## config.mk

```make
export PLATFORM = asap7
export DESIGN_NAME = audio_mix_pwm
export DESIGN_NICKNAME = d
export VERILOG_FILES = /design/src/rtl/audio_mix_pkg.sv /design/src/rtl/pwm_gen.sv /design/src/rtl/audio_mix_pwm.sv
export SDC_FILE = /design/constraint.sdc
export NUM_CORES = 1
export LEC_CHECK = 0
export BUFFER_PORTS_ARGS = -buffer_cell BUFx4_ASAP7_75t_R
export CAP_MARGIN = 20
export CORE_ASPECT_RATIO = 0.7
export CORE_MARGIN = 1
export CORE_UTILIZATION = 25
export CORNER = BC
export DETAILED_ROUTE_END_ITERATION = 16
export GPL_TIMING_DRIVEN = 0
export SETUP_SLACK_MARGIN = 10.0
export SKIP_LAST_GASP = 1
export SLEW_MARGIN = 20
export SYNTH_ARGS = -nofsm -noshare
export SYNTH_HDL_FRONTEND = slang
export SYNTH_SLANG_ARGS = --single-unit
```

## constraint.sdc

```tcl
# times in ps, capacitances in fF
create_clock -name clk -period 397 [get_ports clk]
set_clock_uncertainty 20 [all_clocks]
set_input_delay 59.55 -clock clk [delete_from_list [all_inputs] [get_ports clk]]
set_output_delay 59.55 -clock clk [all_outputs]
set_load 0.5 [all_outputs]
```

## src/rtl/audio_mix_pkg.sv

```systemverilog
`default_nettype none
// ============================================================================
// Module   : audio_mix_pkg
// Brief    : Shared types and width helpers for the audio mixer / PWM block.
// Revision : 1.0 - initial release
// ============================================================================
package audio_mix_pkg;

    typedef enum logic [1:0] {
        ST_IDLE  = 2'd0,
        ST_ACCUM = 2'd1,
        ST_SAT   = 2'd2
    } state_t;

    function automatic int clog2(input int value);
        int r;
        r = 0;
        for (int i = 0; i < 31; i++) begin
            if ((1 << i) < value) begin
                r = i + 1;
            end
        end
        return r;
    endfunction

    // Headroom of clog2(N_CH+1) bits guarantees the running sum cannot overflow.
    function automatic int acc_width(input int dw, input int n_ch);
        return dw + clog2(n_ch + 1);
    endfunction

    function automatic int idx_width(input int n_ch);
        return (n_ch > 1) ? clog2(n_ch) : 1;
    endfunction

    localparam int c_def_n_ch  = 3;
    localparam int c_def_dw    = 29;
    localparam int c_def_acc_w = acc_width(c_def_dw, c_def_n_ch);

endpackage
`default_nettype wire

```

## src/rtl/pwm_gen.sv

```systemverilog
`default_nettype none
// ============================================================================
// Module   : pwm_gen
// Brief    : Free-running PWM with duty double-buffered at the period boundary.
// Revision : 1.0 - initial release
// ============================================================================
module pwm_gen #(
    parameter int PWM_BITS = 8
) (
    input  logic                clk,
    input  logic                rst,
    input  logic [PWM_BITS-1:0] duty_in,
    output logic                pwm_out,
    output logic                wrap
);

    localparam logic [PWM_BITS-1:0] c_midscale = {1'b1, {(PWM_BITS-1){1'b0}}};

    logic [PWM_BITS-1:0] r_cnt;
    logic [PWM_BITS-1:0] r_duty;
    logic                r_pwm;

    assign wrap    = &r_cnt;
    assign pwm_out = r_pwm;

    always_ff @(posedge clk) begin
        if (rst) begin
            r_cnt  <= '0;
            r_duty <= c_midscale;
            r_pwm  <= 1'b0;
        end else begin
            r_cnt <= r_cnt + PWM_BITS'(1);
            // Duty only changes on the wrap edge so a period is never cut short.
            if (wrap) begin
                r_duty <= duty_in;
            end
            r_pwm <= (r_cnt < r_duty);
        end
    end

endmodule
`default_nettype wire

```

## src/rtl/audio_mix_pwm.sv

```systemverilog
`default_nettype none
// ============================================================================
// Module   : audio_mix_pwm
// Brief    : Time-shared saturating mixer of N_CH signed channels feeding a PWM.
// Revision : 1.0 - initial release
// ============================================================================
module audio_mix_pwm
    import audio_mix_pkg::*;
#(
    parameter int N_CH     = 3,
    parameter int DW       = 29,
    parameter int PWM_BITS = 8
) (
    input  logic               clk,
    input  logic               rst,
    input  logic [N_CH*DW-1:0] in_data,
    input  logic [N_CH-1:0]    ch_en,
    input  logic               bandera,
    output logic               busy,
    output logic [DW-1:0]      mix_out,
    output logic               mix_valid,
    output logic               sat_flag,
    output logic               overrun,
    output logic               salida_audio,
    output logic               pwm_wrap
);

    localparam int c_acc_w = acc_width(DW, N_CH);
    localparam int c_idx_w = idx_width(N_CH);
    localparam logic [c_idx_w-1:0] c_last_idx = c_idx_w'(N_CH - 1);
    localparam logic signed [c_acc_w-1:0] c_sat_max =
        {{(c_acc_w-DW+1){1'b0}}, {(DW-1){1'b1}}};
    localparam logic signed [c_acc_w-1:0] c_sat_min =
        {{(c_acc_w-DW+1){1'b1}}, {(DW-1){1'b0}}};

    state_t                     r_state;
    logic [DW-1:0]              r_snap [N_CH];
    logic [N_CH-1:0]            r_en_snap;
    logic [c_idx_w-1:0]         r_idx;
    logic signed [c_acc_w-1:0]  r_acc;
    logic [DW-1:0]              r_mix_out;
    logic                       r_mix_valid;
    logic                       r_sat_flag;
    logic                       r_overrun;

    logic                       w_busy;
    logic [DW-1:0]              w_ch;
    logic signed [c_acc_w-1:0]  w_addend;
    logic                       w_sat_hi;
    logic                       w_sat_lo;
    logic [DW-1:0]              w_clamped;
    logic [PWM_BITS-1:0]        w_duty;

    assign w_busy   = (r_state != ST_IDLE);
    assign w_ch     = r_snap[r_idx];
    assign w_addend = r_en_snap[r_idx] ? {{(c_acc_w-DW){w_ch[DW-1]}}, w_ch} : '0;

    assign w_sat_hi  = (r_acc > c_sat_max);
    assign w_sat_lo  = (r_acc < c_sat_min);
    assign w_clamped = w_sat_hi ? c_sat_max[DW-1:0] :
                       w_sat_lo ? c_sat_min[DW-1:0] : r_acc[DW-1:0];

    // Snapshot is pure datapath; it is only consumed after being loaded.
    always_ff @(posedge clk) begin
        if (!w_busy && bandera) begin
            for (int k = 0; k < N_CH; k++) begin
                r_snap[k] <= in_data[k*DW +: DW];
            end
        end
    end

    always_ff @(posedge clk) begin
        if (rst) begin
            r_state     <= ST_IDLE;
            r_en_snap   <= '0;
            r_idx       <= '0;
            r_acc       <= '0;
            r_mix_out   <= '0;
            r_mix_valid <= 1'b0;
            r_sat_flag  <= 1'b0;
            r_overrun   <= 1'b0;
        end else begin
            r_mix_valid <= 1'b0;
            if (bandera && w_busy) begin
                r_overrun <= 1'b1;
            end
            case (r_state)
                ST_IDLE: begin
                    if (bandera) begin
                        r_en_snap <= ch_en;
                        r_idx     <= '0;
                        r_acc     <= '0;
                        r_state   <= ST_ACCUM;
                    end
                end
                ST_ACCUM: begin
                    r_acc <= r_acc + w_addend;
                    r_idx <= r_idx + c_idx_w'(1);
                    if (r_idx == c_last_idx) begin
                        r_state <= ST_SAT;
                    end
                end
                ST_SAT: begin
                    r_mix_out   <= w_clamped;
                    r_sat_flag  <= w_sat_hi | w_sat_lo;
                    r_mix_valid <= 1'b1;
                    r_state     <= ST_IDLE;
                end
                default: begin
                    r_state <= ST_IDLE;
                end
            endcase
        end
    end

    assign busy      = w_busy;
    assign mix_out   = r_mix_out;
    assign mix_valid = r_mix_valid;
    assign sat_flag  = r_sat_flag;
    assign overrun   = r_overrun;

    // Offset binary: flipping the sign bit maps zero to midscale duty.
    assign w_duty = {~r_mix_out[DW-1], r_mix_out[DW-2 -: PWM_BITS-1]};

    pwm_gen #(
        .PWM_BITS (PWM_BITS)
    ) u_pwm_gen (
        .clk     (clk),
        .rst     (rst),
        .duty_in (w_duty),
        .pwm_out (salida_audio),
        .wrap    (pwm_wrap)
    );

endmodule
`default_nettype wire

```

Yosys cells after proc, flatten, opt, wreduce, memory -nomap -nowiden. Memory sizes are Yosys's and may differ from the RTL's. A register that Yosys moved wholly into a read port is not among the register bits. Cells that the tools add are included.

Bitwise operators: 2. $lt $le $gt $ge: 4. Reductions and logical operators: 10. Multiplexer cells: 17. Add/sub/neg operators: 3. Equal/unequal tests: 5.

Operators by type and width (number): two-way mux 31 bit (2); case mux 31 bit (2 select lines) (1); two-way mux 29 bit (2); adder 31 bit (1); > comparator 31 x 29 -> 1 bit (second input constant) (1); < comparator 31 x 29 -> 1 bit (second input constant) (1); two-way mux 2 bit (5); adder 8 x 1 -> 8 bit (second input constant) (1); < comparator 8 bit (1); case mux 2 bit (2 select lines) (2); AND reduction 8 bit (1); AND reduction 2 bit (3); == test 2 bit (second input constant) (2); two-way mux 1 bit (4); != test 2 bit (second input constant) (2); nonzero test 2 bit (2); < comparator 2 x 3 -> 1 bit (second input constant) (1); adder 2 x 1 -> 2 bit (second input constant) (1); binary-select mux 1 bit (select 2 bit) (1); == test 2 x 1 -> 1 bit (second input constant) (1); logical AND 1 bit (2); zero test 2 bit (1); zero test 1 bit (1); NOT 1 bit (1); OR 1 bit (1).

Memories: 1. Bits in registers: 87. Word-level logic and storage cells: 53. Bits of input ports: 93. Output and inout bits: 35. Bits in writable memories: 87.

Memory list: r_snap (depth 3, bits a word 29, read ports 1, clocked after Yosys merged registers in 1, wr ports 3, line audio_mix_pwm.sv:37) `logic [DW-1:0] r_snap [N_CH];`.

Logic depth before layout (Yosys ltp). Gate-level depths: netlist (run 1).

Depth in word-level cells: 5. Depth in mapped cells: 15. Mapped depth without buffers: 12.

Cells and area by module. A second synthesis (run 1) with hierarchy kept.

Cell total of the unflattened synthesis: 1335. Area total of the unflattened synthesis: 172.321 sq um.

By module, submodules not included: audio_mix_pwm (times used 1, area an instance 160.599 sq um, sequential area each 46.364 sq um, cells each 1252); pwm_gen (times used 1, area an instance 11.722 sq um, sequential area each 4.957 sq um, cells each 83).

Worst setup path before layout (run 1). Ideal clock, no wire load.

Path type: register to register. Start: register (tool-made name). End: register r_acc[30]. Stages on the path, launching flop included: 14. Buffers on the path: 2. Arrival: 330.2 ps. Data required time: 361.9 ps. Path slack: 31.7 ps. Period minus slack after synthesis: 365.3 ps. Library setup time: 15.1 ps. Cell sequence: DFFHQNx1 -> BUFx2 -> OA211x2 -> BUFx3 -> OR5x1 -> OA211x2 -> NAND3x1 -> AND4x1 -> AO21x2 -> AO221x2 -> AO21x2 -> XNOR2x1 -> AND3x1 -> OA31x2.

RTL lines: end signal, assigned (line audio_mix_pwm.sv:97) `r_acc <= r_acc + w_addend;`; end, declared (line audio_mix_pwm.sv:40) `logic signed [c_acc_w-1:0] r_acc;`.

==> impl_metrics.env, run 1 <==
export IMPL_status="finished clean"
export IMPL_layout_cells_non_filler=1740
export IMPL_synth_nets=1380
export IMPL_critPathSlowestCell="DFFHQNx1"
export IMPL_hold_depth=2
export IMPL_worstSetupStartpointType="flip-flop"
export IMPL_crit_path_end_kind="flip-flop"
export IMPL_setup_viol=0
export IMPL_min_period_over_period=0.9710
export IMPL_grt_pass1_vias=11680
export IMPL_rr_worst_depth=16
export IMPL_drcViolationCount=0
export IMPL_cts_buffer_depth=2
export IMPL_final_common_cell="AO21x1"
export IMPL_vias=12930
export IMPL_core_area_um2=639.1
export IMPL_fp_dieW_um=32.40
export IMPL_dr_pass1_iters=6
export IMPL_dp_slack_ps=-6.451
export IMPL_seq_area_frac_synth=0.3174
export IMPL_gp_congestion=0.5833
export IMPL_ys_warn_count=2
export IMPL_ant_nets=0
export IMPL_drive_gt1_frac=0.4488
export IMPL_nets=1624
export IMPL_syn_to_final_growth_pct=22.54
export IMPL_io_pin_count=128
export IMPL_antenna_cells=0
export IMPL_drv_cap=0
export IMPL_grt_total_usage=0.07121
export IMPL_hold_class="in -> reg"
export IMPL_hold_path_end="r_en_snap[1]$_SDFFE_PP0P_"
export IMPL_clk_pin_slew_worst_paths_ps=16
export IMPL_worst_slack_ps=11.50
export IMPL_cp_common_cell="OA31x2"
export IMPL_ir_worst_vdd_mv=4.349
export IMPL_dieHeight_um=23.28
export IMPL_critPathArrivalTime_ps=418
export IMPL_hp_start="ch_en[1]"
export IMPL_synth_simple_area_share=0.2314
export IMPL_routedWlPerCell_um=2.642
export IMPL_numCtsBuffers=17
export IMPL_yosysUniqueCellTypes=48
export IMPL_final_hold_viol_count=0
export IMPL_final_cell_mix="AO21x1 (174), DFFHQNx1 (173), BUFx2 (140), BUFx4 (128), NOR2x1 (119)"
export IMPL_crit_family="compound AO/OA/AOI/OAI gates"
export IMPL_final_setup_tns_ps=0
export IMPL_slew_headroom=0.6848
export IMPL_timing_hold_ws_ps=2.142
export IMPL_power_density_nw_per_um2=11340
export IMPL_synth_seq_cells=176
export IMPL_worstReg2RegEnd="r_acc[23]$_SDFFE_PP0P_"
export IMPL_crit_buf_inv=5
export IMPL_port_buffers=126
export IMPL_fin_crit_ps=385.5
export IMPL_cts_tree="built"
export IMPL_grt_max_degree=17
export IMPL_h_tree_depth=4
export IMPL_grt_pass1_wl_mm=6.597
export IMPL_grt_overflow=0
export IMPL_dp_hpwl_mm=3.655
export IMPL_wl_m2_mm=1.967
export IMPL_rows=78
export IMPL_synth_fa_ha_area_frac=0.01866
export IMPL_clk_latency_ps=62
export IMPL_rsz0062_at_grt="yes"
export IMPL_synthXorXnorAreaFrac=0.04995
export IMPL_initial_core_util=0.2530
export IMPL_synth_comb_area_leader="compound AO/OA/AOI/OAI gates"
export IMPL_worstMarginPinSlew_ps=100.9
export IMPL_max_freq_mhz=2594
export IMPL_wl_m4_um=446
export IMPL_synthArstFlopShare=0
export IMPL_synthFlopType="DFFHQNx1"
export IMPL_dr_wl_m3_mm=2.078
export IMPL_required_ps=430
export IMPL_crit_path_max_incr_delay_ps=43
export IMPL_rrSetupSlack_ps=12
export IMPL_via_per_inst=7.431
export IMPL_synth_compound_area_share=0.3060
export IMPL_cts_sinks=176
export IMPL_path_class="reg -> reg"
export IMPL_netlist_area_um2=161.7
export IMPL_synth_cells=1287
export IMPL_slew_violations=0
export IMPL_worstPathMaxFanout=7
export IMPL_cts_root_buf="BUFx8"
export IMPL_p_leak_nw=134.8
export IMPL_die_area_um2=754.2
export IMPL_drtIter0Drc=265
export IMPL_synth_avg_cell_area_um2=0.1256
export IMPL_path_cells="BUFx6f, INVx5, BUFx12f, BUFx4, BUFx3, OA31x2, AO221x1, AO21x1, AND3x1, AO221x2, OA21x2, OA31x2, OA31x2, XOR2x1, AND3x1, AO21x1"
export IMPL_dpl_cell_count=1609
export IMPL_drt_wl_total_mm=4.597
==> sequential cells by signal, indices dropped and copies added (netlist names), named ones only <==
register	flops
r_acc	31
r_snap	87
r_state	2
r_en_snap	3
u_pwm_gen.r_cnt	8
mix_out	29
u_pwm_gen.pwm_out	1
mix_valid	1
r_idx	2
u_pwm_gen.r_duty	8
sat_flag	1
overrun	1
==> worst register-to-register path: cells and delay by family (launching register included) <==
family | cells | stage delay (ps)
AOI/OAI and AO/OA | 8 | 169
buffers and inverters | 5 | 90
DFF | 1 | 43
and+or+nand+nor | 2 | 38
xor gates and xnor gates | 1 | 19
==> synthesized netlist by cell type (all sizes together), types with 23 or more instances <==
cell | instances | area [µm²]
BUF | 96 | 7.859
XNOR2 | 41 | 6.619
AND3 | 39 | 3.412
DFFHQN | 176 | 51.32
MAJ | 23 | 3.018
NOR2 | 119 | 10.41
OAI21 | 24 | 2.799
INV | 102 | 4.534
AND2 | 83 | 7.319
OA211 | 38 | 4.432
OA21 | 66 | 6.736
AO21 | 176 | 15.43
OR2 | 23 | 2.012
NAND2 | 72 | 6.299
OR3 | 44 | 3.849
==> stage by stage <==
| step | instance area, µm² | util | power, mW |
|---|---|---|---|
| after floorplan | 161.7 | - | 1.237 |
| after global routing | 198.2 | 0.3100 | 2.299 |
| after detailed placement | 180.3 | 0.2821 | 1.335 |
| after global placement | 180.3 | 0.2821 | 1.332 |
| final | 198.2 | 0.3100 | 2.248 |
| after CTS | 194.5 | 0.3044 | 2.235 |
==> routing by layer <==
metal	vias to the layer above	global-route usage	part of all wire
M6	0	0	0
M7	-	0	0
M4	129	0.02116	0.097
M5	0	0.01250	0.023
M3	790	0.1344	0.45
M1	4918	-	-
M2	7093	0.1795	0.43
==> power by group <==
group | switching (mW) | internal, mW
Clock | 0.320 | 0.571
Sequential | 0.0475 | 0.754
Combinational | 0.275 | 0.280
Total | 0.643 | 1.60
==> cell type report <==
| class | count | area (µm²) |
|---|---|---|
| fill | 2924 | 441.0 |
| multi-input combinational | 913 | 98.36 |
| sequential | 176 | 51.37 |
| timing repair buffer | 225 | 20.76 |
| buffer | 96 | 8.325 |
| clock buffer | 24 | 7.596 |
| tap | 196 | 5.715 |
| inverter | 102 | 4.578 |
| clock inverter | 8 | 1.458 |
==> worst max path at each step <==
| stage | depth (start not counted) | to | start | slack [ps] |
|---|---|---|---|---|
| final | 16 | r_acc[23]$_SDFFE_PP0P_ | flip-flop | 12 |
| after global routing | 15 | r_acc[26]$_SDFFE_PP0P_ | flip-flop | 4 |
| after CTS | 13 | r_acc[30]$_SDFFE_PP0P_ | flip-flop | 5 |
| after detailed placement | 13 | r_acc[30]$_SDFFE_PP0P_ | flip-flop | -6 |
| after global placement | 13 | r_acc[30]$_SDFFE_PP0P_ | flip-flop | -6 |
| after floorplan | 13 | r_acc[30]$_SDFFE_PP0P_ | flip-flop | 32 |
==> repair_timing <==
action	in CTS	in global routing
hold buffers	66	0
pin swaps	1	27
setup endpoints to repair	10	11
gates resized for setup	11	27
setup buffers	2	27
cloned	0	4
hold endpoints to repair	66	0
==> cell families after synthesis <==
family / after synthesis
and+or+nand+nor: 414
DFF: 176
buffers and inverters: 198
AOI/OAI and AO/OA: 426
adders and majority gates: 23
xor gates and xnor gates: 50
(Power assumes the default switching activity.)
==> run 2, diff against run 1 <==
==> constraint.sdc (replaced) <==
# times in ps, capacitances in fF
create_clock -name clk -period 397 [get_ports clk]
set_clock_uncertainty 20 [all_clocks]
set_input_delay 39.7 -clock clk [delete_from_list [all_inputs] [get_ports clk]]
set_output_delay 39.7 -clock clk [all_outputs]
set_load 0.5 [all_outputs]
==> impl_metrics.env, run 2 (synthesis results as in run 1) <==
export IMPL_core_area_um2=639.1
export IMPL_grt_max_degree=17
export IMPL_path_cells="BUFx6f, INVx5, BUFx4, OR3x1, AO221x1, OA211x2, OR4x1, AO221x2, OA221x2, OAI21x1, AO21x1, XNOR2x2, OA21x2, OAI21x1"
export IMPL_required_ps=427
export IMPL_slew_violations=0
export IMPL_cts_buffer_depth=2
export IMPL_grt_pass1_vias=12610
export IMPL_rsz0062_at_grt="yes"
export IMPL_hold_depth=4
export IMPL_drcViolationCount=0
export IMPL_antenna_cells=0
export IMPL_fp_dieW_um=32.40
export IMPL_drive_gt1_frac=0.5044
export IMPL_largest_register_ffs=87
export IMPL_max_freq_mhz=2609
export IMPL_critPathSlowestCell="DFFHQNx1"
export IMPL_h_tree_depth=4
export IMPL_crit_path_end_kind="flip-flop"
export IMPL_timing_hold_ws_ps=3.224
export IMPL_grt_pass1_wl_mm=6.830
export IMPL_dpl_cell_count=1609
export IMPL_setup_viol=0
export IMPL_largest_register="r_snap"
export IMPL_worstMarginPinSlew_ps=102.9
export IMPL_rows=78
export IMPL_min_period_over_period=0.9654
export IMPL_fin_crit_ps=383.2
export IMPL_via_per_inst=7.154
export IMPL_final_cell_mix="BUFx2 (321), AO21x1 (174), DFFHQNx1 (174), BUFx4 (128), NOR2x1 (119)"
export IMPL_final_common_cell="BUFx2"
export IMPL_critPathArrivalTime_ps=413
export IMPL_syn_to_final_growth_pct=30.52
export IMPL_initial_core_util=0.2530
export IMPL_dp_hpwl_mm=3.655
export IMPL_status="finished clean"
export IMPL_numCtsBuffers=17
export IMPL_routedWlPerCell_um=2.432
export IMPL_grt_total_usage=0.07281
export IMPL_cts_root_buf="BUFx8"
export IMPL_rr_worst_depth=14
export IMPL_cp_common_cell="OAI21x1"
export IMPL_cts_tree="built"
export IMPL_ir_worst_vdd_mv=4.360
export IMPL_dr_pass1_iters=4
export IMPL_power_density_nw_per_um2=10950
export IMPL_io_pin_count=128
export IMPL_drt_wl_total_mm=4.663
export IMPL_nets=1801
export IMPL_slew_headroom=0.6785
export IMPL_crit_buf_inv=3
export IMPL_crit_path_max_incr_delay_ps=41
export IMPL_path_class="reg -> reg"
export IMPL_cp_depth=14
export IMPL_crit_family="compound AO/OA/AOI/OAI gates"
export IMPL_final_setup_tns_ps=0
export IMPL_vias=13710
export IMPL_clk_pin_slew_worst_paths_ps=13
export IMPL_drtIter0Drc=206
export IMPL_layout_cells_non_filler=1917
export IMPL_drv_cap=0
export IMPL_final_hold_viol_count=0
export IMPL_dieHeight_um=23.28
export IMPL_clk_latency_ps=62
export IMPL_worstSetupStartpointType="flip-flop"
export IMPL_worstPathMaxFanout=7
export IMPL_fillers=2975
export IMPL_gp_congestion=0.5833
export IMPL_die_area_um2=754.2
export IMPL_grt_overflow=0
export IMPL_ant_nets=0
export IMPL_p_leak_nw=142.3
export IMPL_port_buffers=126
export IMPL_cts_sinks=176
export IMPL_hold_class="in -> reg"
-- run 2: metrics by stage --
stage               power [mW]  instance area (µm²)  setup WS [ps]    util
floorplan                1.237                161.7          31.65       -
global placement         1.332                180.3         -6.119  0.2821
detailed placement       1.335                180.3         -6.451  0.2821
CTS                      2.296                207.4          4.725  0.3246
global route             2.365                211.1          7.121  0.3302
finish                   2.311                211.1          13.75  0.3302
-- run 2: path summary, 6_finish.rpt --
path	from	endpoint	slack (ps)
max	flip-flop	r_acc[29]$_SDFFE_PP0P_	14
min	bandera	overrun$_SDFFE_PP0P_	3
max reg2reg	flip-flop	r_acc[29]$_SDFFE_PP0P_	14
min reg2reg	r_acc[25]$_SDFFE_PP0P_	r_acc[25]$_SDFFE_PP0P_	22
-- run 2: repair_timing --
action | in CTS | in global routing
setup buffers | 0 | 27
hold buffers | 246 | 0
pin swaps | 0 | 26
endpoints found under the setup margin | 9 | 9
gates resized for setup | 8 | 29
endpoints found under the hold margin | 94 | 0
cloned | 0 | 3
-- run 2: tightest hold or removal path, stage by stage --
cell    delay (ps)
BUFx2           10
BUFx4           19
AO21x1          15
AND2x2          13
-- run 2: area by class of cell --
type                       instances  area [µm²]  area share
clock inverter                     8       1.458    0.006908
buffer                            96       8.398     0.03979
inverter                         102       4.578     0.02169
tap                              196       5.715     0.02708
multi-input combinational        913       98.34      0.4659
sequential                       176       51.35      0.2433
timing repair buffer             402       33.62      0.1593
clock buffer                      24       7.596     0.03599
-- run 2: routing by layer --
| metal | vias to the layer above | global-route usage | share of wire | routed length, µm |
|---|---|---|---|---|
| M4 | 130 | 0.01922 | 0.094 | 437 |
| M2 | 7471 | 0.1833 | 0.43 | 1998 |
| M1 | 5271 | - | - | - |
| M6 | 0 | 0 | 0 | 0 |
| M5 | 2 | 0.01142 | 0.021 | 96 |
| M7 | - | 0 | 0 | 0 |
| M3 | 840 | 0.1406 | 0.46 | 2130 |
-- run 2: where the power goes --
part / total [mW] / internal (mW) / switching [mW]
clock network: 0.892 / 0.571 / 0.321
logic: 0.617 / 0.328 / 0.290
registers: 0.802 / 0.754 / 0.0483
total: 2.31 / 1.65 / 0.658
